The PDK used here is ASAP7 with modified .lib files: the timing, capacitance and power values were changed, while the .lef, .gds and wire RC files are unchanged. All results below are for the modified .lib, and differ from what the original PDK gives.

## config.mk

```make
export PLATFORM = asap7
export DESIGN_NAME = fifo4x16
export DESIGN_NICKNAME = d
export VERILOG_FILES = /design/src/rtl/fifo4x16_pkg.sv /design/src/rtl/and16.sv /design/src/rtl/mux4way16.sv /design/src/rtl/fifo4x16.sv
export SDC_FILE = /design/constraint.sdc
export NUM_CORES = 1
export LEC_CHECK = 0
export ABC_AREA = 1
export BUFFER_PORTS_ARGS = -buffer_cell BUFx4_ASAP7_75t_R
export CAP_MARGIN = 20
export CORE_AREA = 1 1 15.3 15.5
export CORNER = TC
export CTS_CLUSTER_DIAMETER = 15
export CTS_CLUSTER_SIZE = 40
export DETAILED_ROUTE_END_ITERATION = 10
export DIE_AREA = 0 0 16.3 16.5
export GPL_TIMING_DRIVEN = 0
export HOLD_SLACK_MARGIN = 8.0
export PLACE_DENSITY = 0.47
export SKIP_CTS_REPAIR_TIMING = 1
export SLEW_MARGIN = 20
export SYNTH_ARGS = -nofsm -noshare
export SYNTH_HDL_FRONTEND = slang
export SYNTH_SLANG_ARGS = --single-unit
export TC_NLDM_LIB_FILES = /design/modified/asap7sc7p5t_AO_RVT_TT_nldm_211120.lib /design/modified/asap7sc7p5t_INVBUF_RVT_TT_nldm_220122.lib /design/modified/asap7sc7p5t_OA_RVT_TT_nldm_211120.lib /design/modified/asap7sc7p5t_SIMPLE_RVT_TT_nldm_211120.lib /design/modified/asap7sc7p5t_SEQ_RVT_TT_nldm_220123.lib
```

## constraint.sdc

```tcl
# times in ps, capacitances in fF
create_clock -name clk -period 420 [get_ports clk]
set_input_delay 42 -clock clk [delete_from_list [all_inputs] [get_ports clk]]
set_output_delay 42 -clock clk [all_outputs]
set_load 2 [all_outputs]
```

## src/rtl/fifo4x16_pkg.sv

```systemverilog
// rtl/fifo4x16_pkg.sv - shared sizes and types for the 4-entry, 16-bit FIFO
package fifo4x16_pkg;

  localparam int WIDTH = 16;
  localparam int DEPTH = 4;
  localparam int PTR_W = 2;
  localparam int CNT_W = 3;

  typedef logic [WIDTH-1:0] word_t;
  typedef logic [PTR_W-1:0] ptr_t;
  typedef logic [CNT_W-1:0] cnt_t;

  localparam cnt_t CNT_FULL = cnt_t'(DEPTH);

endpackage

```

## src/rtl/and16.sv

```systemverilog
// rtl/and16.sv - bitwise AND of two 16-bit words
module and16 (
  input  logic [15:0] a,
  input  logic [15:0] b,
  output logic [15:0] out
);

  assign out = a & b;

endmodule

```

## src/rtl/mux4way16.sv

```systemverilog
// rtl/mux4way16.sv - 4-input, 16-bit word multiplexer
module mux4way16 (
  input  logic [15:0] i0,
  input  logic [15:0] i1,
  input  logic [15:0] i2,
  input  logic [15:0] i3,
  input  logic [1:0]  sel,
  output logic [15:0] out
);

  // select one of four words
  always_comb begin
    out = i0;
    case (sel)
      2'd0: out = i0;
      2'd1: out = i1;
      2'd2: out = i2;
      2'd3: out = i3;
      default: out = i0;
    endcase
  end

endmodule

```

## src/rtl/fifo4x16.sv

```systemverilog
// rtl/fifo4x16.sv - 4-entry show-ahead FIFO with sticky overflow/underflow flags
module fifo4x16
  import fifo4x16_pkg::*;
(
  input  logic             clk,
  input  logic             reset,
  input  logic [WIDTH-1:0] in,
  input  logic             push,
  input  logic             pop,
  input  logic             clr_err,
  output logic [WIDTH-1:0] out,
  output logic             full,
  output logic             empty,
  output logic [CNT_W-1:0] count,
  output logic             overflow,
  output logic             underflow
);

  word_t mem [DEPTH];
  ptr_t  wr_ptr;
  ptr_t  rd_ptr;
  logic  push_ok;
  logic  pop_ok;
  word_t head;
  word_t empty_mask;

  // Status comes from the registered count only, so push/pop never reach full/empty.
  assign full  = (count == CNT_FULL);
  assign empty = (count == '0);

  // Accept decisions: a pop frees a slot for a same-cycle push when full.
  always_comb begin
    pop_ok  = pop && !empty;
    push_ok = push && (!full || pop_ok);
  end

  // Pointers and occupancy; pointers wrap naturally at 2 bits.
  always_ff @(posedge clk) begin
    if (reset) begin
      wr_ptr <= '0;
      rd_ptr <= '0;
      count  <= '0;
    end else begin
      if (push_ok) wr_ptr <= wr_ptr + ptr_t'(1);
      if (pop_ok)  rd_ptr <= rd_ptr + ptr_t'(1);
      if (push_ok && !pop_ok)      count <= count + cnt_t'(1);
      else if (pop_ok && !push_ok) count <= count - cnt_t'(1);
    end
  end

  // Storage write; contents are not cleared since out is masked while empty.
  always_ff @(posedge clk) begin
    if (!reset && push_ok) mem[wr_ptr] <= in;
  end

  // Sticky error flags; a fresh error outranks a same-cycle clear.
  always_ff @(posedge clk) begin
    if (reset) begin
      overflow  <= 1'b0;
      underflow <= 1'b0;
    end else begin
      if (push && !push_ok) overflow <= 1'b1;
      else if (clr_err)     overflow <= 1'b0;
      if (pop && !pop_ok)   underflow <= 1'b1;
      else if (clr_err)     underflow <= 1'b0;
    end
  end

  mux4way16 u_rd_mux (
    .i0  (mem[0]),
    .i1  (mem[1]),
    .i2  (mem[2]),
    .i3  (mem[3]),
    .sel (rd_ptr),
    .out (head)
  );

  assign empty_mask = {WIDTH{~empty}};

  and16 u_rd_mask (
    .a   (head),
    .b   (empty_mask),
    .out (out)
  );

endmodule

```

## asap7_excerpts/config.mk

```make
# Excerpt of asap7/config.mk
# A value set with ?= is a default, which the design's own settings replace.
export DONT_USE_CELLS          = *x1p*_ASAP7* *xp*_ASAP7*
export DONT_USE_CELLS          += SDF* ICG*
export IO_PLACER_H             ?= M4
export IO_PLACER_V             ?= M5
export PLACE_DENSITY ?= 0.60
export MIN_ROUTING_LAYER       ?= M2
export MIN_CLK_ROUTING_LAYER   ?= M4
export MAX_ROUTING_LAYER       ?= M7
```

## asap7_excerpts/tech.lef

```lef
# Excerpt of asap7/lef/asap7_tech_1x_201209.lef
LAYER M1
  TYPE ROUTING ;
  DIRECTION VERTICAL ;
  PITCH 0.036 ;
  WIDTH 0.018 ;
END M1
LAYER M2
  TYPE ROUTING ;
  DIRECTION HORIZONTAL ;
  WIDTH 0.018 ;
  PITCH 0.045 0.036 ;
END M2
LAYER M3
  TYPE ROUTING ;
  DIRECTION VERTICAL ;
  PITCH 0.036 ;
  WIDTH 0.018 ;
END M3
LAYER M4
  TYPE ROUTING ;
  DIRECTION HORIZONTAL ;
  PITCH 0.048 ;
  WIDTH 0.024 ;
END M4
LAYER M5
  TYPE ROUTING ;
  DIRECTION VERTICAL ;
  PITCH 0.048 ;
  WIDTH 0.024 ;
END M5
LAYER M6
  TYPE ROUTING ;
  DIRECTION HORIZONTAL ;
  PITCH 0.064 ;
  WIDTH 0.032 ;
END M6
LAYER M7
  TYPE ROUTING ;
  DIRECTION VERTICAL ;
  PITCH 0.064 ;
  WIDTH 0.032 ;
  TYPE ROUTING ;
  DIRECTION VERTICAL ;
END M7
# Excerpt of asap7/lef/asap7sc7p5t_28_R_1x_220121a.lef
SITE asap7sc7p5t
  CLASS CORE ;
  SIZE 0.054 BY 0.270 ;
END asap7sc7p5t
```

## asap7_excerpts/setRC.tcl

```tcl
# Excerpt of asap7/setRC.tcl
# Resistance in kohm and capacitance in fF, per um of wire. Final timing uses extracted values instead.
set_layer_rc -layer M2 -resistance 4.62311E-02 -capacitance 1.84542E-01
set_layer_rc -layer M3 -resistance 3.63251E-02 -capacitance 1.53955E-01
set_layer_rc -layer M4 -resistance 2.03083E-02 -capacitance 1.89434E-01
set_layer_rc -layer M5 -resistance 1.93005E-02 -capacitance 1.71593E-01
set_layer_rc -layer M6 -resistance 1.18619E-02 -capacitance 1.76146E-01
set_layer_rc -layer M7 -resistance 1.25311E-02 -capacitance 1.47030E-01
set_wire_rc -signal -resistance 3.23151E-02 -capacitance 1.73323E-01
set_wire_rc -clock -resistance 5.13971E-02 -capacitance 1.44549E-01
```

## asap7_excerpts/modified/cells.lib

```liberty
/* Modified .lib (not the original ASAP7 values) */
/* Excerpt of the modified library that the flow read. It holds, for a selection of cell families,
   the type with the most instances after synthesis of run 1. It also covers part of the worst setup
   path after layout of run 1. Delay tables are given for some arcs of that path, cut to the rows
   and columns near its slews and loads. Where several tables fit an arc's edges, the slowest sets
   its delay; tables that set no delay on this path are left out. The other tables are samples, cut
   to their first index points. All files have the units and conditions of the first. Other cells,
   attributes and tables are omitted. */
/* /design/modified/asap7sc7p5t_AO_RVT_TT_nldm_211120.lib (modified) */
library (asap7sc7p5t_AO_RVT_TT_nldm_211120) {
  delay_model : table_lookup;
  capacitive_load_unit (1,ff);
  leakage_power_unit : "1pW";
  time_unit : "1ps";
  voltage_unit : "1V";
  nom_voltage : 0.7;
  lu_table_template (delay_template_7x7_x1) {
    variable_1 : input_net_transition;
    variable_2 : total_output_net_capacitance;
  }
  cell (AOI21x1_ASAP7_75t_R) {
    area : 0.11664;
    leakage_power () {
      value : 139.655;
    }
    pin (Y) {
      direction : output;
      function : "(!A1 * !B) + (!A2 * !B)";
      timing () {
        related_pin : "A1";
        timing_sense : negative_unate;
        timing_type : combinational;
        cell_rise (delay_template_7x7_x1) {
          index_1 ("5, 10, 20");
          index_2 ("0.36, 0.72, 1.44");
          values ( \
            "13.5696, 16.1073, 20.9834", \
            "15.6408, 18.1545, 23.0597", \
            "18.7313, 21.7572, 27.2083" \
          );
        }
      }
    }
    pin (A1) {
      direction : input;
      capacitance : 1.13477;
    }
    pin (A2) {
      direction : input;
      capacitance : 0.982555;
    }
    pin (B) {
      direction : input;
      capacitance : 1.15706;
    }
  }
}
/* /design/modified/asap7sc7p5t_INVBUF_RVT_TT_nldm_220122.lib (modified) */
library (asap7sc7p5t_INVBUF_RVT_TT_nldm_211120) {
  lu_table_template (delay_template_7x7_x1) {
    variable_1 : input_net_transition;
    variable_2 : total_output_net_capacitance;
  }
  cell (BUFx3_ASAP7_75t_R) {
    area : 0.08748;
    pin (Y) {
      direction : output;
      function : "A";
      timing () {
        related_pin : "A";
        timing_sense : positive_unate;
        timing_type : combinational;
        cell_rise (delay_template_7x7_x1) {
          index_1 ("40, 80");
          index_2 ("1.44, 2.88");
          values ( \
            "43.8223, 47.998", \
            "55.8884, 60.2914" \
          );
        }
        cell_fall (delay_template_7x7_x1) {
          index_1 ("40, 80");
          index_2 ("1.44, 2.88");
          values ( \
            "48.2709, 52.2535", \
            "62.9314, 67.216" \
          );
        }
      }
    }
    pin (A) {
      direction : input;
      capacitance : 0.780692;
    }
  }
  cell (BUFx4_ASAP7_75t_R) {
    area : 0.10206;
    pin (Y) {
      direction : output;
      function : "A";
      timing () {
        related_pin : "A";
        timing_sense : positive_unate;
        timing_type : combinational;
        cell_fall (delay_template_7x7_x1) {
          index_1 ("10, 20, 40");
          index_2 ("2.88, 5.76, 11.52");
          values ( \
            "47.6989, 53.898, 64.0544", \
            "53.818, 60.0384, 70.1996", \
            "66.5388, 72.7516, 82.895" \
          );
        }
      }
    }
    pin (A) {
      direction : input;
      capacitance : 0.668051;
    }
  }
  cell (BUFx6f_ASAP7_75t_R) {
    area : 0.1458;
    leakage_power () {
      value : 409.272;
    }
    pin (Y) {
      direction : output;
      function : "A";
    }
    pin (A) {
      direction : input;
      capacitance : 1.49156;
    }
  }
  cell (INVx1_ASAP7_75t_R) {
    area : 0.04374;
    leakage_power () {
      value : 56.7863;
    }
    pin (Y) {
      direction : output;
      function : "!A";
      timing () {
        related_pin : "A";
        timing_sense : negative_unate;
        timing_type : combinational;
        cell_rise (delay_template_7x7_x1) {
          index_1 ("5, 10, 20");
          index_2 ("0.72, 1.44, 2.88");
          values ( \
            "7.80508, 11.1206, 17.6003", \
            "9.83028, 13.126, 19.5636", \
            "13.1003, 17.2535, 23.916" \
          );
        }
      }
    }
    pin (A) {
      direction : input;
      capacitance : 0.805906;
    }
  }
}
/* /design/modified/asap7sc7p5t_OA_RVT_TT_nldm_211120.lib (modified) */
library (asap7sc7p5t_OA_RVT_TT_nldm_211120) {
  lu_table_template (delay_template_7x7_x1) {
    variable_1 : input_net_transition;
    variable_2 : total_output_net_capacitance;
  }
  power_lut_template (power_template_7x7_x1) {
    variable_1 : input_transition_time;
    variable_2 : total_output_net_capacitance;
  }
  cell (OA211x2_ASAP7_75t_R) {
    area : 0.11664;
    pin (Y) {
      direction : output;
      function : "(A1 * B * C) + (A2 * B * C)";
      timing () {
        related_pin : "C";
        timing_sense : positive_unate;
        timing_type : combinational;
        when : "(A1 * A2 * B)";
        cell_fall (delay_template_7x7_x1) {
          index_1 ("10, 20, 40");
          index_2 ("1.44, 2.88");
          values ( \
            "49.8558, 55.1171", \
            "54.3142, 59.5697", \
            "64.2085, 69.4563" \
          );
        }
      }
    }
    pin (A1) {
      direction : input;
      capacitance : 0.614996;
    }
    pin (A2) {
      direction : input;
      capacitance : 0.651304;
    }
    pin (B) {
      direction : input;
      capacitance : 0.496203;
    }
    pin (C) {
      direction : input;
      capacitance : 0.509612;
    }
  }
  cell (OA21x2_ASAP7_75t_R) {
    area : 0.10206;
    leakage_power () {
      value : 193.826;
    }
    pin (Y) {
      direction : output;
      function : "(A1 * B) + (A2 * B)";
      internal_power () {
        related_pin : "B";
        when : "(!A1 * A2)";
        rise_power (power_template_7x7_x1) {
          index_1 ("5, 10");
          index_2 ("1.44, 2.88");
          values ( \
            "0.171632, 0.179926", \
            "0.167973, 0.176017" \
          );
        }
      }
    }
    pin (A1) {
      direction : input;
      capacitance : 0.698902;
    }
    pin (A2) {
      direction : input;
      capacitance : 0.736963;
    }
    pin (B) {
      direction : input;
      capacitance : 0.721544;
    }
  }
}
/* /design/modified/asap7sc7p5t_SIMPLE_RVT_TT_nldm_211120.lib (modified) */
library (asap7sc7p5t_SIMPLE_RVT_TT_nldm_211120) {
  lu_table_template (delay_template_7x7_x1) {
    variable_1 : input_net_transition;
    variable_2 : total_output_net_capacitance;
  }
  power_lut_template (power_template_7x7_x1) {
    variable_1 : input_transition_time;
    variable_2 : total_output_net_capacitance;
  }
  cell (AND2x2_ASAP7_75t_R) {
    area : 0.08748;
    leakage_power () {
      value : 235.164;
    }
    pin (Y) {
      direction : output;
      function : "(A * B)";
      timing () {
        related_pin : "A";
        timing_sense : positive_unate;
        timing_type : combinational;
        cell_rise (delay_template_7x7_x1) {
          index_1 ("5, 10, 20");
          index_2 ("1.44, 2.88");
          values ( \
            "32.3756, 38.3457", \
            "34.3938, 40.3458", \
            "38.2401, 44.1819" \
          );
        }
      }
    }
    pin (A) {
      direction : input;
      capacitance : 0.608991;
    }
    pin (B) {
      direction : input;
      capacitance : 0.663166;
    }
  }
  cell (NAND2x1_ASAP7_75t_R) {
    area : 0.08748;
    leakage_power () {
      value : 132.291;
    }
    pin (Y) {
      direction : output;
      function : "(!A) + (!B)";
      timing () {
        related_pin : "B";
        timing_sense : negative_unate;
        timing_type : combinational;
        cell_fall (delay_template_7x7_x1) {
          index_1 ("5, 10, 20");
          index_2 ("0.72, 1.44");
          values ( \
            "8.87033, 11.7773", \
            "11.0755, 13.9733", \
            "13.8935, 17.828" \
          );
        }
      }
      internal_power () {
        related_pin : "B";
        rise_power (power_template_7x7_x1) {
          index_1 ("5, 10, 20");
          index_2 ("0.72, 1.44");
          values ( \
            "0.215223, 0.223785", \
            "0.206756, 0.213464", \
            "0.19838, 0.203484" \
          );
        }
      }
    }
    pin (A) {
      direction : input;
      capacitance : 1.16842;
    }
    pin (B) {
      direction : input;
      capacitance : 1.16859;
    }
  }
  cell (NOR2x1_ASAP7_75t_R) {
    area : 0.08748;
    leakage_power () {
      value : 123.094;
    }
    pin (Y) {
      direction : output;
      function : "(!A * !B)";
    }
    pin (A) {
      direction : input;
      capacitance : 1.20163;
    }
    pin (B) {
      direction : input;
      capacitance : 1.22062;
    }
  }
  cell (NOR2x2_ASAP7_75t_R) {
    area : 0.1458;
    pin (Y) {
      direction : output;
      function : "(!A * !B)";
      timing () {
        related_pin : "B";
        timing_sense : negative_unate;
        timing_type : combinational;
        cell_rise (delay_template_7x7_x1) {
          index_1 ("20, 40");
          index_2 ("5.76, 11.52, 23.04, 46.08");
          values ( \
            "25.2737, 38.4626, 64.5267, 116.568", \
            "32.4208, 45.9795, 72.1296, 124.417" \
          );
        }
      }
    }
    pin (A) {
      direction : input;
      capacitance : 2.31695;
    }
    pin (B) {
      direction : input;
      capacitance : 2.461;
    }
  }
  cell (XOR2x2_ASAP7_75t_R) {
    area : 0.16038;
    leakage_power () {
      value : 227.33;
    }
    pin (Y) {
      direction : output;
      function : "(A * !B) + (!A * B)";
      timing () {
        related_pin : "A";
        timing_sense : positive_unate;
        timing_type : combinational;
        when : "!B";
        cell_rise (delay_template_7x7_x1) {
          index_1 ("5, 10");
          index_2 ("1.44, 2.88, 5.76");
          values ( \
            "24.8611, 29.0774, 36.3035", \
            "26.163, 30.3765, 37.6025" \
          );
        }
      }
    }
    pin (A) {
      direction : input;
      capacitance : 1.16025;
    }
    pin (B) {
      direction : input;
      capacitance : 1.22476;
    }
  }
}
/* /design/modified/asap7sc7p5t_SEQ_RVT_TT_nldm_220123.lib (modified) */
library (asap7sc7p5t_SEQ_RVT_TT_nldm_220123) {
  lu_table_template (delay_template_7x7) {
    variable_1 : input_net_transition;
    variable_2 : total_output_net_capacitance;
  }
  power_lut_template (passive_power_template_7x1) {
    variable_1 : input_transition_time;
  }
  cell (DFFHQNx1_ASAP7_75t_R) {
    area : 0.2916;
    leakage_power () {
      value : 271.09;
    }
    pin (QN) {
      direction : output;
      function : "IQN";
    }
    pin (CLK) {
      direction : input;
      capacitance : 0.427262;
      internal_power () {
        when : "(!D * !QN)";
        fall_power (passive_power_template_7x1) {
          index_1 ("5, 10, 20");
          values ( \
            "0.424639, 0.4221, 0.417734" \
          );
        }
      }
    }
    pin (D) {
      direction : input;
      capacitance : 0.50294;
    }
    ff (IQN,IQNN) {
      clocked_on : "CLK";
      next_state : "!D";
    }
  }
  cell (DFFHQNx2_ASAP7_75t_R) {
    area : 0.30618;
    pin (QN) {
      direction : output;
      function : "IQN";
      timing () {
        related_pin : "CLK";
        timing_sense : non_unate;
        timing_type : rising_edge;
        cell_fall (delay_template_7x7) {
          index_1 ("10, 20, 40");
          index_2 ("2.88, 5.76");
          values ( \
            "117.181, 134.19", \
            "123.174, 140.175", \
            "133.416, 150.425" \
          );
        }
      }
    }
    pin (CLK) {
      direction : input;
      capacitance : 0.427373;
    }
    pin (D) {
      direction : input;
      capacitance : 0.503126;
    }
    ff (IQN,IQNN) {
      clocked_on : "CLK";
      next_state : "!D";
    }
  }
}
```

Results with the modified .lib:
* Yosys cells after proc, flatten, opt, wreduce, memory -nomap -nowiden
Memory sizes are Yosys's and may differ from the RTL's.
Index checks and enable logic that the tools add are counted.
** Word-level totals
- Logic and storage cells :: 42
- Flip-flop bits (word level) :: 9
- Memories kept :: 1
- Output and inout port bits :: 23
- Bits of input ports :: 21
- Bits in writable memories :: 64
** Memory list
- mem :: words 4, width 16, rd ports 4, clocked after Yosys merged registers in 0, wr ports 1, line fifo4x16.sv:19 : word_t mem [DEPTH];
** Cells by class
- Eq/ne operators :: 4
- Add/subtract/negate cells :: 4
- Multiplexer cells :: 8
- Reduce and logical (&&, ||, !) cells :: 18
- Bitwise gates (word level) :: 2
** Operators by type and width (number)
- 16-bit one-hot mux with 4 select lines :: 1
- 16-bit AND :: 1
- 1-bit logical AND :: 7
- 3-bit two-way mux :: 2
- 2-bit nonzero test :: 3
- 1-bit zero test :: 5
- 1-bit two-way mux :: 5
- 2-bit by 1-bit adder with 2-bit output, second input constant :: 2
- 2-bit equality test, second input constant :: 2
- 3-bit by 1-bit adder with 3-bit output, second input constant :: 1
- 3-bit equality test, second input constant :: 1
- 3-bit zero test :: 1
- 3-bit by 1-bit subtractor with 3-bit output, second input constant :: 1
- 2-bit by 1-bit equality test with 1-bit output, second input constant :: 1
- 2-bit zero test :: 1
- 1-bit logical OR :: 1
- 1-bit inverter :: 1

* Logic depth before layout (Yosys ltp)
Gate-level depths: netlist of run 1.
- Depth in word-level cells :: 9
- Mapped depth :: 8
- Mapped depth without buffers :: 7

* Modules after synthesis
From an unflattened synthesis of run 1, not the netlist that was laid out.
** Unflattened totals
- Cells, all modules :: 649
- Area, all modules :: 72.696 um^2
** By module, submodules not included
- fifo4x16 :: area each 50.826 um^2, cells each 411, times used 1
- mux4way16 :: area each 17.671 um^2, cells each 190, times used 1
- and16 :: area each 4.199 um^2, cells each 48, times used 1

* Least setup slack after synthesis of run 1
OpenSTA, ideal clock, no wires.
- Path type :: register to register
- Start point :: reg count[2]
- End point :: mem mem[3][13] (netlist bit)
- Arrival :: 447.8 ps
- Stages on the path, launching flop included :: 9
- Clock period less this slack :: 484.4 ps
- Data required time :: 383.4 ps
- Buffers on the path :: 1
- Path slack :: -64.4 ps
- Cell sequence :: DFFHQNx1 > INVx4 > NAND3x2 > OAI21x1 > NOR2x2 > NAND2x2 > BUFx6f > NAND2x1 > OA21x2
** Between the ends
- Cells in the longest elaborated chain, start to end :: 8
- Elaborated cells between the ends (all ways) :: 10
** RTL lines
- from (decl) :: line fifo4x16.sv:14 : output logic [CNT_W-1:0] count,
- from (signal assigned) :: line fifo4x16.sv:46 : if (push_ok && !pop_ok) count <= count + cnt_t'(1);
- from (signal assigned) :: line fifo4x16.sv:47 : else if (pop_ok && !push_ok) count <= count - cnt_t'(1);
- 3-bit zero test :: line fifo4x16.sv:29 : assign empty = (count == '0);
- 1-bit zero test :: line fifo4x16.sv:33 : pop_ok = pop && !empty;
- 1-bit logical AND :: line fifo4x16.sv:33
- 1-bit logical OR * :: line fifo4x16.sv:34 : push_ok = push && (!full || pop_ok);
- 1-bit logical AND * :: line fifo4x16.sv:34
- 1-bit logical AND * :: line fifo4x16.sv:53 : if (!reset && push_ok) mem[wr_ptr] <= in;
- 1-bit two-way mux * :: line fifo4x16.sv:53
- 1-bit two-way mux (implied by the code) * :: line fifo4x16.sv:53
- to (decl) :: line fifo4x16.sv:19
Mark *: on every way between the ends. The rest lies on a longest branch, timed or not.

* Worst setup path after layout of run 1
- Start point :: reg rd_ptr[1]
- End point :: out out[13]
** Between the ends
- Cells in the longest elaborated chain, start to end :: 3
- Elaborated cells between the ends (all ways) :: 6
** RTL lines
- from (decl) :: line fifo4x16.sv:21 : ptr_t rd_ptr;
- from (signal assigned) :: line fifo4x16.sv:45 : if (pop_ok) rd_ptr <= rd_ptr + ptr_t'(1);
- 2-bit equality test, or another cell as far along :: line mux4way16.sv:14 : case (sel)
- 16-bit one-hot mux with 4 select lines * :: line mux4way16.sv:14
- 16-bit AND * :: line and16.sv:8 : assign out = a & b;
- to (decl) :: line fifo4x16.sv:11 : output logic [WIDTH-1:0] out,
Marked as above.

* The excerpt's cells in the synthesized netlist of run 1
** Cells by type
- DFFHQNx1 :: number 73, area of all instances 21.287 um^2
- NAND2x1 :: number 71, area of all instances 6.211 um^2
- OA21x2 :: number 68, area of all instances 6.940 um^2
- INVx1 :: number 45, area of all instances 1.968 um^2
- AOI21x1 :: number 17, area of all instances 1.983 um^2
- NOR2x1 :: number 14, area of all instances 1.225 um^2
- BUFx6f :: number 8, area of all instances 1.166 um^2
- BUFx3 :: number 3, area of all instances 0.262 um^2
- XOR2x2 :: number 2, area of all instances 0.321 um^2
- NOR2x2 :: number 2, area of all instances 0.292 um^2
- AND2x2 :: number 2, area of all instances 0.175 um^2
- OA211x2 :: number 1, area of all instances 0.117 um^2
- other types (12) :: number 58, area of all instances 8.106 um^2
- total :: number 364, area of all instances 50.053 um^2

* Cell delays on the worst setup path of the routed design of run 1
Extracted parasitics: loads include the wires, and delays are computed at the effective capacitance, not at the whole load.
** Start of the path
- Path type :: register to output
- Launch clock arrival :: 119.9 ps
** Arc by arc
- DFFHQNx2 :: timing arc CLK->QN, edge in and out rise->fall, input wire delay 0.0 ps, slew at the input 39.2 ps, fanout 4, load 5.06 fF, arc delay 145.6 ps, output arrival 265.5 ps
- BUFx3 :: timing arc A->Y, edge in and out fall->fall, input wire delay 0.3 ps, slew at the input 71.8 ps, fanout 1, load 2.54 fF, arc delay 63.1 ps, output arrival 328.8 ps
- NOR2x2 :: timing arc B->Y, edge in and out fall->rise, input wire delay 0.2 ps, slew at the input 22.0 ps, fanout 8, load 12.81 fF, arc delay 40.5 ps, output arrival 369.6 ps
- BUFx3 :: timing arc A->Y, edge in and out rise->rise, input wire delay 0.7 ps, slew at the input 74.4 ps, fanout 1, load 1.43 fF, arc delay 54.1 ps, output arrival 424.4 ps
- NAND2x1 :: timing arc B->Y, edge in and out rise->fall, input wire delay 0.2 ps, slew at the input 18.8 ps, fanout 1, load 0.63 fF, arc delay 13.1 ps, output arrival 437.6 ps
- OA211x2 :: timing arc C->Y, edge in and out fall->fall, input wire delay 0.1 ps, slew at the input 18.5 ps, fanout 1, load 1.04 fF, arc delay 52.1 ps, output arrival 489.8 ps
- BUFx4 :: timing arc A->Y, edge in and out fall->fall, input wire delay 0.1 ps, slew at the input 17.9 ps, fanout 1, load 2.27 fF, arc delay 51.2 ps, output arrival 541.1 ps
** At the end point
- Arrival :: 541.4 ps
- Data required time :: 378.0 ps
- Path slack :: -163.4 ps

Results with the modified .lib:
==> run summary, run 1 <==
final hold slack = 23.4 ps
wire length on M2 = 548 um
summed instance area of the synthesized netlist = 50.1 sq um
worst setup path category = reg -> out
fraction of synthesized cell area taken by the top area cell type = 42.5%
slew at the pin closest to its max-slew limit = 100 ps
proportion of register bits with asynchronous set or reset after synthesis = 0%
sum of M3 wire segment lengths after detailed routing = 610 um
category of the worst setup path capture point = primary output
Worst path slowest cell = DFFHQNx2
startpoint type of the worst setup path = flip-flop
routed length on M4 = 94 um
total global-route track usage = 5.29%
# port buffers = 43
Final Worst Setup Slack = -163 ps
count of yosys warnings during synthesis = 1
number of global-route vias before repair = 3090
flip-flop and latch count after synthesis = 73
post-synthesis cell type count = 24
shortest clock period the worst path allows after layout = 583 ps
largest net degree at the start of global routing = 13
remaining design rule violation count = 0
Synth top cells by count = 73 x DFFHQNx1, 71 x NAND2x1, 68 x OA21x2
required time worst endpoint = 378 ps
number of vias in the routed layout = 3742
hpwl dp = 770 um
die span in x = 16.3 um
HP Class = in -> reg
TritonRoute pass-1 iters = 2
maximum single-stage delay on the critical path = 146 ps
status = finished, violations left
total global routing overflow = 0
leading cell type by number of instances after synthesis = DFFHQNx1
leakage power summed over all cells = 83.1 nW
switching power = 0.378 mW
Vias/cell = 5.99
Period Utilization, post-route = 139%
root buffer selected by CTS = BUFx4
cell accounting for the most synthesized area = DFFHQNx1
total nets after synthesis = 385
Final Skew = 7.47 ps
sequential group share of total power = 32.0%
effective utilization at floorplan = 24.5%
switching share of power = 39.5%
Skew-Pair Late Insertion Delay = 121 ps
Final Hold Violating Endpoints = 0
wire length of the first global-routing pass = 1690 um
detail-routed net length per standard cell = 2.04 um
number of levels the H-tree was split into = 3
Pins Over Slew Limit = 0
final core utilization = 35.4%
crit path max fanout = 8
initial DRC count = 54
internal power = 0.578 mW
y dimension of the die = 16.5 um
setup repair after global routing missed its margin = true
worst ir drop on vdd = 2.95 mV
die area = 269 sq um
number of cell rows = 53
worst rel slew slack = 68.7%
Non-Filler Cell Area, Final = 72.3 sq um
max frequency = 1710 MHz
number of antenna cells inserted = 0
Critical Path AT = 541 ps
Post-Syn Instances = 364
I/O pin count = 44
ordered cell list for the critical path = BUFx3, NOR2x2, BUFx3, NAND2x1, OA211x2, BUFx4
violated checks = negative setup slack
Routed WL = 1280 um
Area Overhead vs Synth = 44.5%
# Max-Cap Violations = 0
combinational power share = 55.7%
buffers and inverters on the worst path = 3
fill cell instance count of the final layout = 1001
net count reported at finish = 535
core box area = 204 sq um
clock transition at the registers of the reported paths = 39 ps
relative contribution of the clock network to total power = 12.3%
TritonCTS clock tree = done
worst-case clock buffer depth = 2
clk sinks = 73
Post-synth top flop = DFFHQNx1
sequential element share of the synthesized area = 42.5%
share of cells above drive strength 1 = 63.0%
total power divided by cell area = 13200 nW/um^2
dpl cell area = 57.8 sq um
final setup violation count = 89
number of buffers inserted during clock tree synthesis = 9
routability congestion estimate = 0.530
Syn Area/Cell = 0.138 sq um
top area cells in the synthesized netlist = DFFHQNx1 43%, OA21x2 14%, NAND2x1 12%, AOI22x1 4.7%, OA22x2 4.4%
Final ANT Viol Nets = 0
Top cell by count, worst path = BUFx3
Largest delay share family, worst path = buffers and inverters
pre-CTS setup slack = -121 ps
total power of the final layout = 0.956 mW
==> worst register-to-register path, stage delays in order, from the launching register on <==
cell and delay [ps]:
DFFHQNx1 113, BUFx6f 46, BUFx6f 34, BUFx6f 33
NAND3x2 18, OAI21x1 59, NOR2x2 46, NAND2x2 70
BUFx6f 72, OA21x2 38
==> power by group through the flow <==
stage | sequential, mW | combinational (mW) | clock (mW)
after floorplan | 0.293 | 0.296 | 0
after global placement | 0.296 | 0.399 | 0
after detailed placement | 0.297 | 0.401 | 0
after CTS | 0.290 | 0.402 | 0.120
after global routing | 0.310 | 0.555 | 0.126
final | 0.306 | 0.533 | 0.118
==> final timing paths <==
path | from | endpoint | slack [ps] | depth (start not counted)
worst max register to register | count[0] | mem[1][0] | -130 | 9
worst min-delay path | push | count[2] | 23 | 5
worst max-delay path | rd_ptr[1] | out[13] | -163 | 6
worst min register to register | mem[3][0] | mem[3][0] | 114 | 2
==> through the flow <==
step,setup TNS (ps),std cells
after floorplan,-3088,364
after global placement,-6194,513
after detailed placement,-6260,513
after CTS,-9122,529
after global routing,-11737,625
final,-10467,625
==> flip-flops by register name (all words and copies together), names as in the netlist <==
name and flops:
underflow 1, mem 64, wr_ptr 2, count 3
overflow 1, rd_ptr 2
==> cells by family after synthesis <==
group	share of synthesized area, %
AO/OA/AOI/OAI	28.8
AND/OR/NAND/NOR	19.2
flip-flops	42.5
buffers and inverters	8.83
XOR/XNOR	0.641
==> placed cells by master, fill, tap and decap left out, types with 5 or more instances in the layout <==
cell / Yosys / final
BUFx2: 4 / 39
BUFx3: 3 / 36
INVx1: 45 / 41
OA21x2: 68 / 68
NAND2x2: 4 / 53
OA22x2: 15 / 15
AOI22x1: 16 / 16
AOI21x1: 17 / 17
INVx2: 0 / 8
BUFx6f: 8 / 36
BUFx12f: 2 / 5
NOR2x1: 14 / 12
OAI21x1: 6 / 6
BUFx4f: 1 / 18
NAND2x1: 71 / 22
NOR2x2: 2 / 5
DFFHQNx1: 73 / 70
BUFx4: 0 / 32
==> layout make-up <==
cell class | instances | area (sq um) | share of cell area (%)
buffer | 18 | 3.21 | 4.44
sequential | 73 | 21.3 | 29.5
clock inverter | 6 | 0.350 | 0.484
multi-input combinational | 228 | 27.5 | 38.0
clock buffer | 10 | 0.991 | 1.37
inverter | 46 | 2.14 | 2.96
timing repair buffer | 138 | 13.7 | 19.0
tap | 106 | 3.09 | 4.28
==> layer usage <==
metal  vias up  GRT usage, %  share of wire, %
M1        1495             -                 -
M3         131          10.3                48
M6           0             0                 0
M5           0          1.38               1.9
M7           -             0                 0
M2        2092          11.8                43
M4          24          2.37               7.4
Power figures use the tool's default switching activity.
==> run 2: changes to the inputs <==
--- a/config.mk
+++ b/config.mk
@@ -8,12 +8,12 @@
 export ABC_AREA = 1
 export BUFFER_PORTS_ARGS = -buffer_cell BUFx4_ASAP7_75t_R
 export CAP_MARGIN = 20
-export CORE_AREA = 1 1 15.3 15.5
+export CORE_AREA = 1.5 1.5 15.8 16
 export CORNER = TC
 export CTS_CLUSTER_DIAMETER = 15
 export CTS_CLUSTER_SIZE = 40
 export DETAILED_ROUTE_END_ITERATION = 10
-export DIE_AREA = 0 0 16.3 16.5
+export DIE_AREA = 0 0 17.3 17.5
 export GPL_TIMING_DRIVEN = 0
 export HOLD_SLACK_MARGIN = 8.0
 export PLACE_DENSITY = 0.47
@@ -23,3 +23,4 @@
 export SYNTH_HDL_FRONTEND = slang
 export SYNTH_SLANG_ARGS = --single-unit
 export TC_NLDM_LIB_FILES = /design/modified/asap7sc7p5t_AO_RVT_TT_nldm_211120.lib /design/modified/asap7sc7p5t_INVBUF_RVT_TT_nldm_220122.lib /design/modified/asap7sc7p5t_OA_RVT_TT_nldm_211120.lib /design/modified/asap7sc7p5t_SIMPLE_RVT_TT_nldm_211120.lib /design/modified/asap7sc7p5t_SEQ_RVT_TT_nldm_220123.lib
+export TNS_END_PERCENT = 5
Results with the modified .lib:
==> run summary, run 2 (synthesized netlist as in run 1, its figures left out) <==
status = finished, violations left (unchanged)
violated checks = negative setup slack (unchanged)
routability congestion estimate = 0.536 (was 0.530)
number of levels the H-tree was split into = 3 (unchanged)
hpwl dp = 790 um (was 770 um)
I/O pin count = 44 (unchanged)
Final Skew = 6.73 ps (was 7.47 ps)
relative contribution of the clock network to total power = 13.4% (was 12.3%)
HP Class = in -> reg (unchanged)
TritonRoute pass-1 iters = 2 (unchanged)
root buffer selected by CTS = BUFx4 (unchanged)
final hold slack = 26.2 ps (was 23.4 ps)
shortest clock period the worst path allows after layout = 571 ps (was 583 ps)
worst-case clock buffer depth = 2 (unchanged)
sequential group share of total power = 32.8% (was 32.0%)
total global-route track usage = 4.72% (was 5.29%)
number of global-route vias before repair = 3062 (was 3090)
category of the worst setup path capture point = primary output (unchanged)
die area = 303 sq um (was 269 sq um)
crit path max fanout = 5 (was 8)
required time worst endpoint = 378 ps (about the same)
detail-routed net length per standard cell = 2.02 um (was 2.04 um)
Vias/cell = 5.99 (about the same)
combinational power share = 53.8% (was 55.7%)
Period Utilization, post-route = 136% (was 139%)
final core utilization = 32.4% (was 35.4%)
effective utilization at floorplan = 24.5% (unchanged)
flip-flop count of the largest register after layout = 64 (unchanged)
Area Overhead vs Synth = 31.9% (was 44.5%)
clock transition at the registers of the reported paths = 36 ps (was 39 ps)
Pins Over Slew Limit = 0 (unchanged)
# port buffers = 43 (unchanged)
switching power = 0.337 mW (was 0.378 mW)
slew at the pin closest to its max-slew limit = 114 ps (was 100 ps)
Top cell by count, worst path = BUFx6f (was BUFx3)
core box area = 204 sq um (unchanged)
worst ir drop on vdd = 2.55 mV (was 2.95 mV)
max frequency = 1750 MHz (was 1710 MHz)
ordered cell list for the critical path = BUFx6f, BUFx6f, NOR2x2, BUFx6f, AOI22x1, AOI21x1, BUFx4f (was BUFx3, NOR2x2, BUFx3, NAND2x1, OA211x2, BUFx4)
worst setup path category = reg -> out (unchanged)
dpl cell area = 57.5 sq um (was 57.8 sq um)
total power divided by cell area = 13300 nW/um^2 (was 13200 nW/um^2)
remaining design rule violation count = 0 (unchanged)
y dimension of the die = 17.5 um (was 16.5 um)
number of buffers inserted during clock tree synthesis = 9 (unchanged)
Non-Filler Cell Area, Final = 66.0 sq um (was 72.3 sq um)
buffers and inverters on the worst path = 4 (was 3)
net count reported at finish = 502 (was 535)
fill cell instance count of the final layout = 972 (was 1001)
initial DRC count = 38 (was 54)
number of cell rows = 53 (unchanged)
die span in x = 17.3 um (was 16.3 um)
Critical Path AT = 529 ps (was 541 ps)
number of antenna cells inserted = 0 (unchanged)
switching share of power = 38.4% (was 39.5%)
Final Hold Violating Endpoints = 0 (unchanged)
highest-count cells in the layout ignoring fill and taps = 70 x DFFHQNx1, 69 x NAND2x1, 68 x OA21x2 (was 70 x DFFHQNx1, 68 x OA21x2, 53 x NAND2x2)
startpoint type of the worst setup path = flip-flop (unchanged)
Worst path slowest cell = DFFHQNx2 (unchanged)
# Max-Cap Violations = 0 (unchanged)
pre-CTS setup slack = -149 ps (was -121 ps)
Largest delay share family, worst path = buffers and inverters (unchanged)
Top Registers = mem: 64 flops, count: 3 flops (unchanged)
final setup violation count = 82 (was 89)
most common cell after layout, fill and taps aside = DFFHQNx1 (unchanged)
number of vias in the routed layout = 3541 (was 3742)
internal power = 0.542 mW (was 0.578 mW)
Routed WL = 1190 um (was 1280 um)
worst rel slew slack = 64.4% (was 68.7%)
Skew-Pair Late Insertion Delay = 118 ps (was 121 ps)
register ranked first by flip-flop count = mem (unchanged)
wire length of the first global-routing pass = 1730 um (was 1690 um)
clk sinks = 73 (unchanged)
sum of negative setup slack = -8119 ps (was -10467 ps)
maximum single-stage delay on the critical path = 129 ps (was 146 ps)
Final ANT Viol Nets = 0 (unchanged)
share of cells above drive strength 1 = 50.3% (was 63.0%)
total global routing overflow = 0 (unchanged)
leakage power summed over all cells = 71.8 nW (was 83.1 nW)
setup repair after global routing missed its margin = true (unchanged)
Final Worst Setup Slack = -151 ps (was -163 ps)
largest net degree at the start of global routing = 12 (was 13)
TritonCTS clock tree = done (unchanged)
==> run 2: cell types whose count changed in the layout (fill, tap and decap cells not counted), moves of 3 or more <==
cell / previous run / this run
NAND2x1: 22 / 69
BUFx3: 36 / 12
NAND2x2: 53 / 6
BUFx6f: 36 / 25
INVx1: 41 / 44
INVx2: 8 / 4
==> run 2: worst paths after layout <==
| kind | start | end | slack (ps) | cells after the start |
|---|---|---|---|---|
| max reg2reg | count[0] | mem[3][4] | -99 | 8 |
| min reg2reg | mem[1][14] | mem[1][14] | 114 | 2 |
| min | push | count[1] | 26 | 6 |
| max | rd_ptr[1] | out[9] | -151 | 7 |
==> run 2: final cells by class <==
| cell class | count | area, sq um | share of cell area [%] |
|---|---|---|---|
| tap | 106 | 3.09 | 4.68 |
| clock inverter | 3 | 0.146 | 0.221 |
| buffer | 18 | 3.21 | 4.86 |
| multi-input combinational | 227 | 24.6 | 37.3 |
| clock buffer | 12 | 1.22 | 1.85 |
| sequential | 73 | 21.3 | 32.3 |
| inverter | 46 | 2.10 | 3.18 |
| timing repair buffer | 106 | 10.3 | 15.6 |
==> run 2: stage by stage <==
| stage | total power, mW | cells |
|---|---|---|
| finish | 0.879 | 591 |
| global route | 0.918 | 591 |
| CTS | 0.813 | 528 |
| detailed placement | 0.696 | 513 |
| global placement | 0.694 | 513 |
| floorplan | 0.586 | 364 |
==> run 2: worst min-delay path: cells and delay by family <==
kind                   cells  cell delay [ps]
AO/OA/AOI/OAI              2               30
XOR/XNOR                   1               25
buffers and inverters      2               73
AND/OR/NAND/NOR            1               10
==> run 2: power groups by stage <==
stage                     sequential [mW]  combinational, mW  clock (mW)
final                               0.288              0.473       0.118
after global routing                0.293              0.497       0.128
after CTS                           0.289              0.402       0.122
after detailed placement            0.296              0.400           0
after global placement              0.295              0.399           0
after floorplan                     0.292              0.294           0
==> run 2: per-layer routing <==
metal | wire length [um] | part of all wire (%) | GRT usage (%)
M7 | 0 | 0 | 0
M6 | 0 | 0 | 0
M5 | 24 | 2.0 | 1.18
M4 | 77 | 6.5 | 2.17
M3 | 556 | 47 | 8.77
M2 | 534 | 45 | 11.0
==> run 3: changes to the inputs <==
--- a/config.mk
+++ b/config.mk
@@ -8,6 +8,8 @@
 export ABC_AREA = 1
 export BUFFER_PORTS_ARGS = -buffer_cell BUFx4_ASAP7_75t_R
 export CAP_MARGIN = 20
+export CELL_PAD_IN_SITES_DETAIL_PLACEMENT = 0
+export CELL_PAD_IN_SITES_GLOBAL_PLACEMENT = 1
 export CORE_AREA = 1.5 1.5 15.8 16
 export CORNER = TC
 export CTS_CLUSTER_DIAMETER = 15
@@ -16,7 +18,7 @@
 export DIE_AREA = 0 0 17.3 17.5
 export GPL_TIMING_DRIVEN = 0
 export HOLD_SLACK_MARGIN = 8.0
-export PLACE_DENSITY = 0.47
+export PLACE_DENSITY = 0.54
 export SKIP_CTS_REPAIR_TIMING = 1
 export SLEW_MARGIN = 20
 export SYNTH_ARGS = -nofsm -noshare
Results with the modified .lib:
==> run summary, run 3 (synthesized netlist as in run 1, its figures left out) <==
hpwl dp = 796 um (was 790 um)
initial DRC count = 35 (was 38)
number of buffers inserted during clock tree synthesis = 9 (unchanged)
setup repair after global routing missed its margin = true (unchanged)
# Max-Cap Violations = 0 (unchanged)
worst ir drop on vdd = 2.11 mV (was 2.55 mV)
sum of M3 wire segment lengths after detailed routing = 573 um (was 556 um)
detail-routed net length per standard cell = 2.06 um (was 2.02 um)
number of antenna cells inserted = 0 (unchanged)
root buffer selected by CTS = BUFx4 (unchanged)
TritonCTS clock tree = done (unchanged)
wire length on M2 = 551 um (was 534 um)
DR top layer = M5 (unchanged)
Critical Path AT = 529 ps (about the same)
required time worst endpoint = 378 ps (about the same)
Pins Over Slew Limit = 0 (unchanged)
highest-count cells in the layout ignoring fill and taps = 70 x DFFHQNx1, 69 x NAND2x1, 68 x OA21x2 (unchanged)
worst setup path category = reg -> out (unchanged)
Inst Count DP = 513 (unchanged)
startpoint type of the worst setup path = flip-flop (unchanged)
register ranked first by flip-flop count = mem (unchanged)
number of cell rows = 53 (unchanged)
Period Utilization, post-route = 136% (about the same)
Skew-Pair Late Insertion Delay = 121 ps (was 118 ps)
Final ANT Viol Nets = 0 (unchanged)
TritonRoute pass-1 iters = 4 (was 2)
crit path max fanout = 8 (was 5)
category of the worst setup path capture point = primary output (unchanged)
I/O pin count = 44 (unchanged)
flip-flop count of the largest register after layout = 64 (unchanged)
final cell count without fillers = 592 (was 591)
effective utilization at floorplan = 24.5% (unchanged)
number of global-route vias before repair = 3162 (was 3062)
worst rel slew slack = 62.4% (was 64.4%)
shortest clock period the worst path allows after layout = 571 ps (about the same)
pre-CTS setup slack = -159 ps (was -149 ps)
core box area = 204 sq um (unchanged)
dpl cell area = 57.5 sq um (unchanged)
die span in x = 17.3 um (unchanged)
Top Registers = mem: 64 flops, count: 3 flops (unchanged)
Vias/cell = 5.99 (about the same)
violated checks = negative setup slack (unchanged)
number of vias in the routed layout = 3546 (was 3541)
wire length of the first global-routing pass = 1810 um (was 1730 um)
share of cells above drive strength 1 = 50.8% (was 50.3%)
HP Class = in -> reg (unchanged)
final setup violation count = 88 (was 82)
sum of negative setup slack = -8471 ps (was -8119 ps)
Final Worst Setup Slack = -151 ps (about the same)
fill cell instance count of the final layout = 1009 (was 972)
total power divided by cell area = 13600 nW/um^2 (was 13300 nW/um^2)
largest net degree at the start of global routing = 13 (was 12)
Area Overhead vs Synth = 30.8% (was 31.9%)
remaining design rule violation count = 0 (unchanged)
routability congestion estimate = 0.525 (was 0.536)
final hold slack = 21.6 ps (was 26.2 ps)
slew at the pin closest to its max-slew limit = 120 ps (was 114 ps)
number of levels the H-tree was split into = 3 (unchanged)
total global routing overflow = 0 (unchanged)
die area = 303 sq um (unchanged)
status = finished, violations left (unchanged)
Final Hold Violating Endpoints = 0 (unchanged)
most common cell after layout, fill and taps aside = DFFHQNx1 (unchanged)
total global-route track usage = 4.94% (was 4.72%)
clock transition at the registers of the reported paths = 40 ps (was 36 ps)
Non-Filler Cell Area, Final = 65.5 sq um (was 66.0 sq um)
clk sinks = 73 (unchanged)
Final Skew = 9.50 ps (was 6.73 ps)
max frequency = 1750 MHz (about the same)
net count reported at finish = 502 (unchanged)
worst-case clock buffer depth = 2 (unchanged)
leakage power summed over all cells = 69.4 nW (was 71.8 nW)
Routed WL = 1220 um (was 1190 um)
y dimension of the die = 17.5 um (unchanged)
routed length on M4 = 63 um (was 77 um)
# port buffers = 43 (unchanged)
## run 3: stage by stage
| stage | util, % | power (mW) |
|---|---|---|
| finish | 32.1 | 0.891 |
| global route | 32.1 | 0.930 |
| CTS | 28.9 | 0.817 |
| detailed placement | 28.2 | 0.698 |
| global placement | 28.2 | 0.695 |
| floorplan | - | 0.586 |
## run 3: power breakdown
part           switching (mW)  internal, mW
combinational           0.219         0.262
clock                  0.0725        0.0488
sequential             0.0556         0.233
## run 3: path summary, 6_finish.rpt
path                                start    endpoint  depth (start not counted)  slack (ps)
worst max register to register   count[1]  mem[3][11]                          8        -103
worst min register to register  mem[3][9]   mem[3][9]                          2         115
worst max-delay path             count[1]      out[1]                          5        -151
worst min-delay path                 push    count[2]                          5          22
## run 3: area by class of cell
| class | instances | area (sq um) | area share, % |
|---|---|---|---|
| buffer | 18 | 2.95 | 4.50 |
| clock buffer | 11 | 1.11 | 1.69 |
| clock inverter | 5 | 0.292 | 0.445 |
| inverter | 46 | 2.13 | 3.25 |
| multi-input combinational | 227 | 24.7 | 37.7 |
| sequential | 73 | 21.3 | 32.6 |
| tap | 106 | 3.09 | 4.72 |
| timing repair buffer | 106 | 9.89 | 15.1 |
## run 3: per-layer routing
layer | vias up | global-route usage [%]
M7 | - | 0
M5 | 0 | 1.92
M2 | 1952 | 11.5
M6 | 0 | 0
M3 | 130 | 9.18
M4 | 36 | 1.56
M1 | 1428 | -
## run 3: worst max-delay path: stages (launching register included)
cell and delay, ps:
DFFHQNx2 146, NAND2x2 55, NOR2x2 52, BUFx6f 64, AOI21x1 37, BUFx4f 46
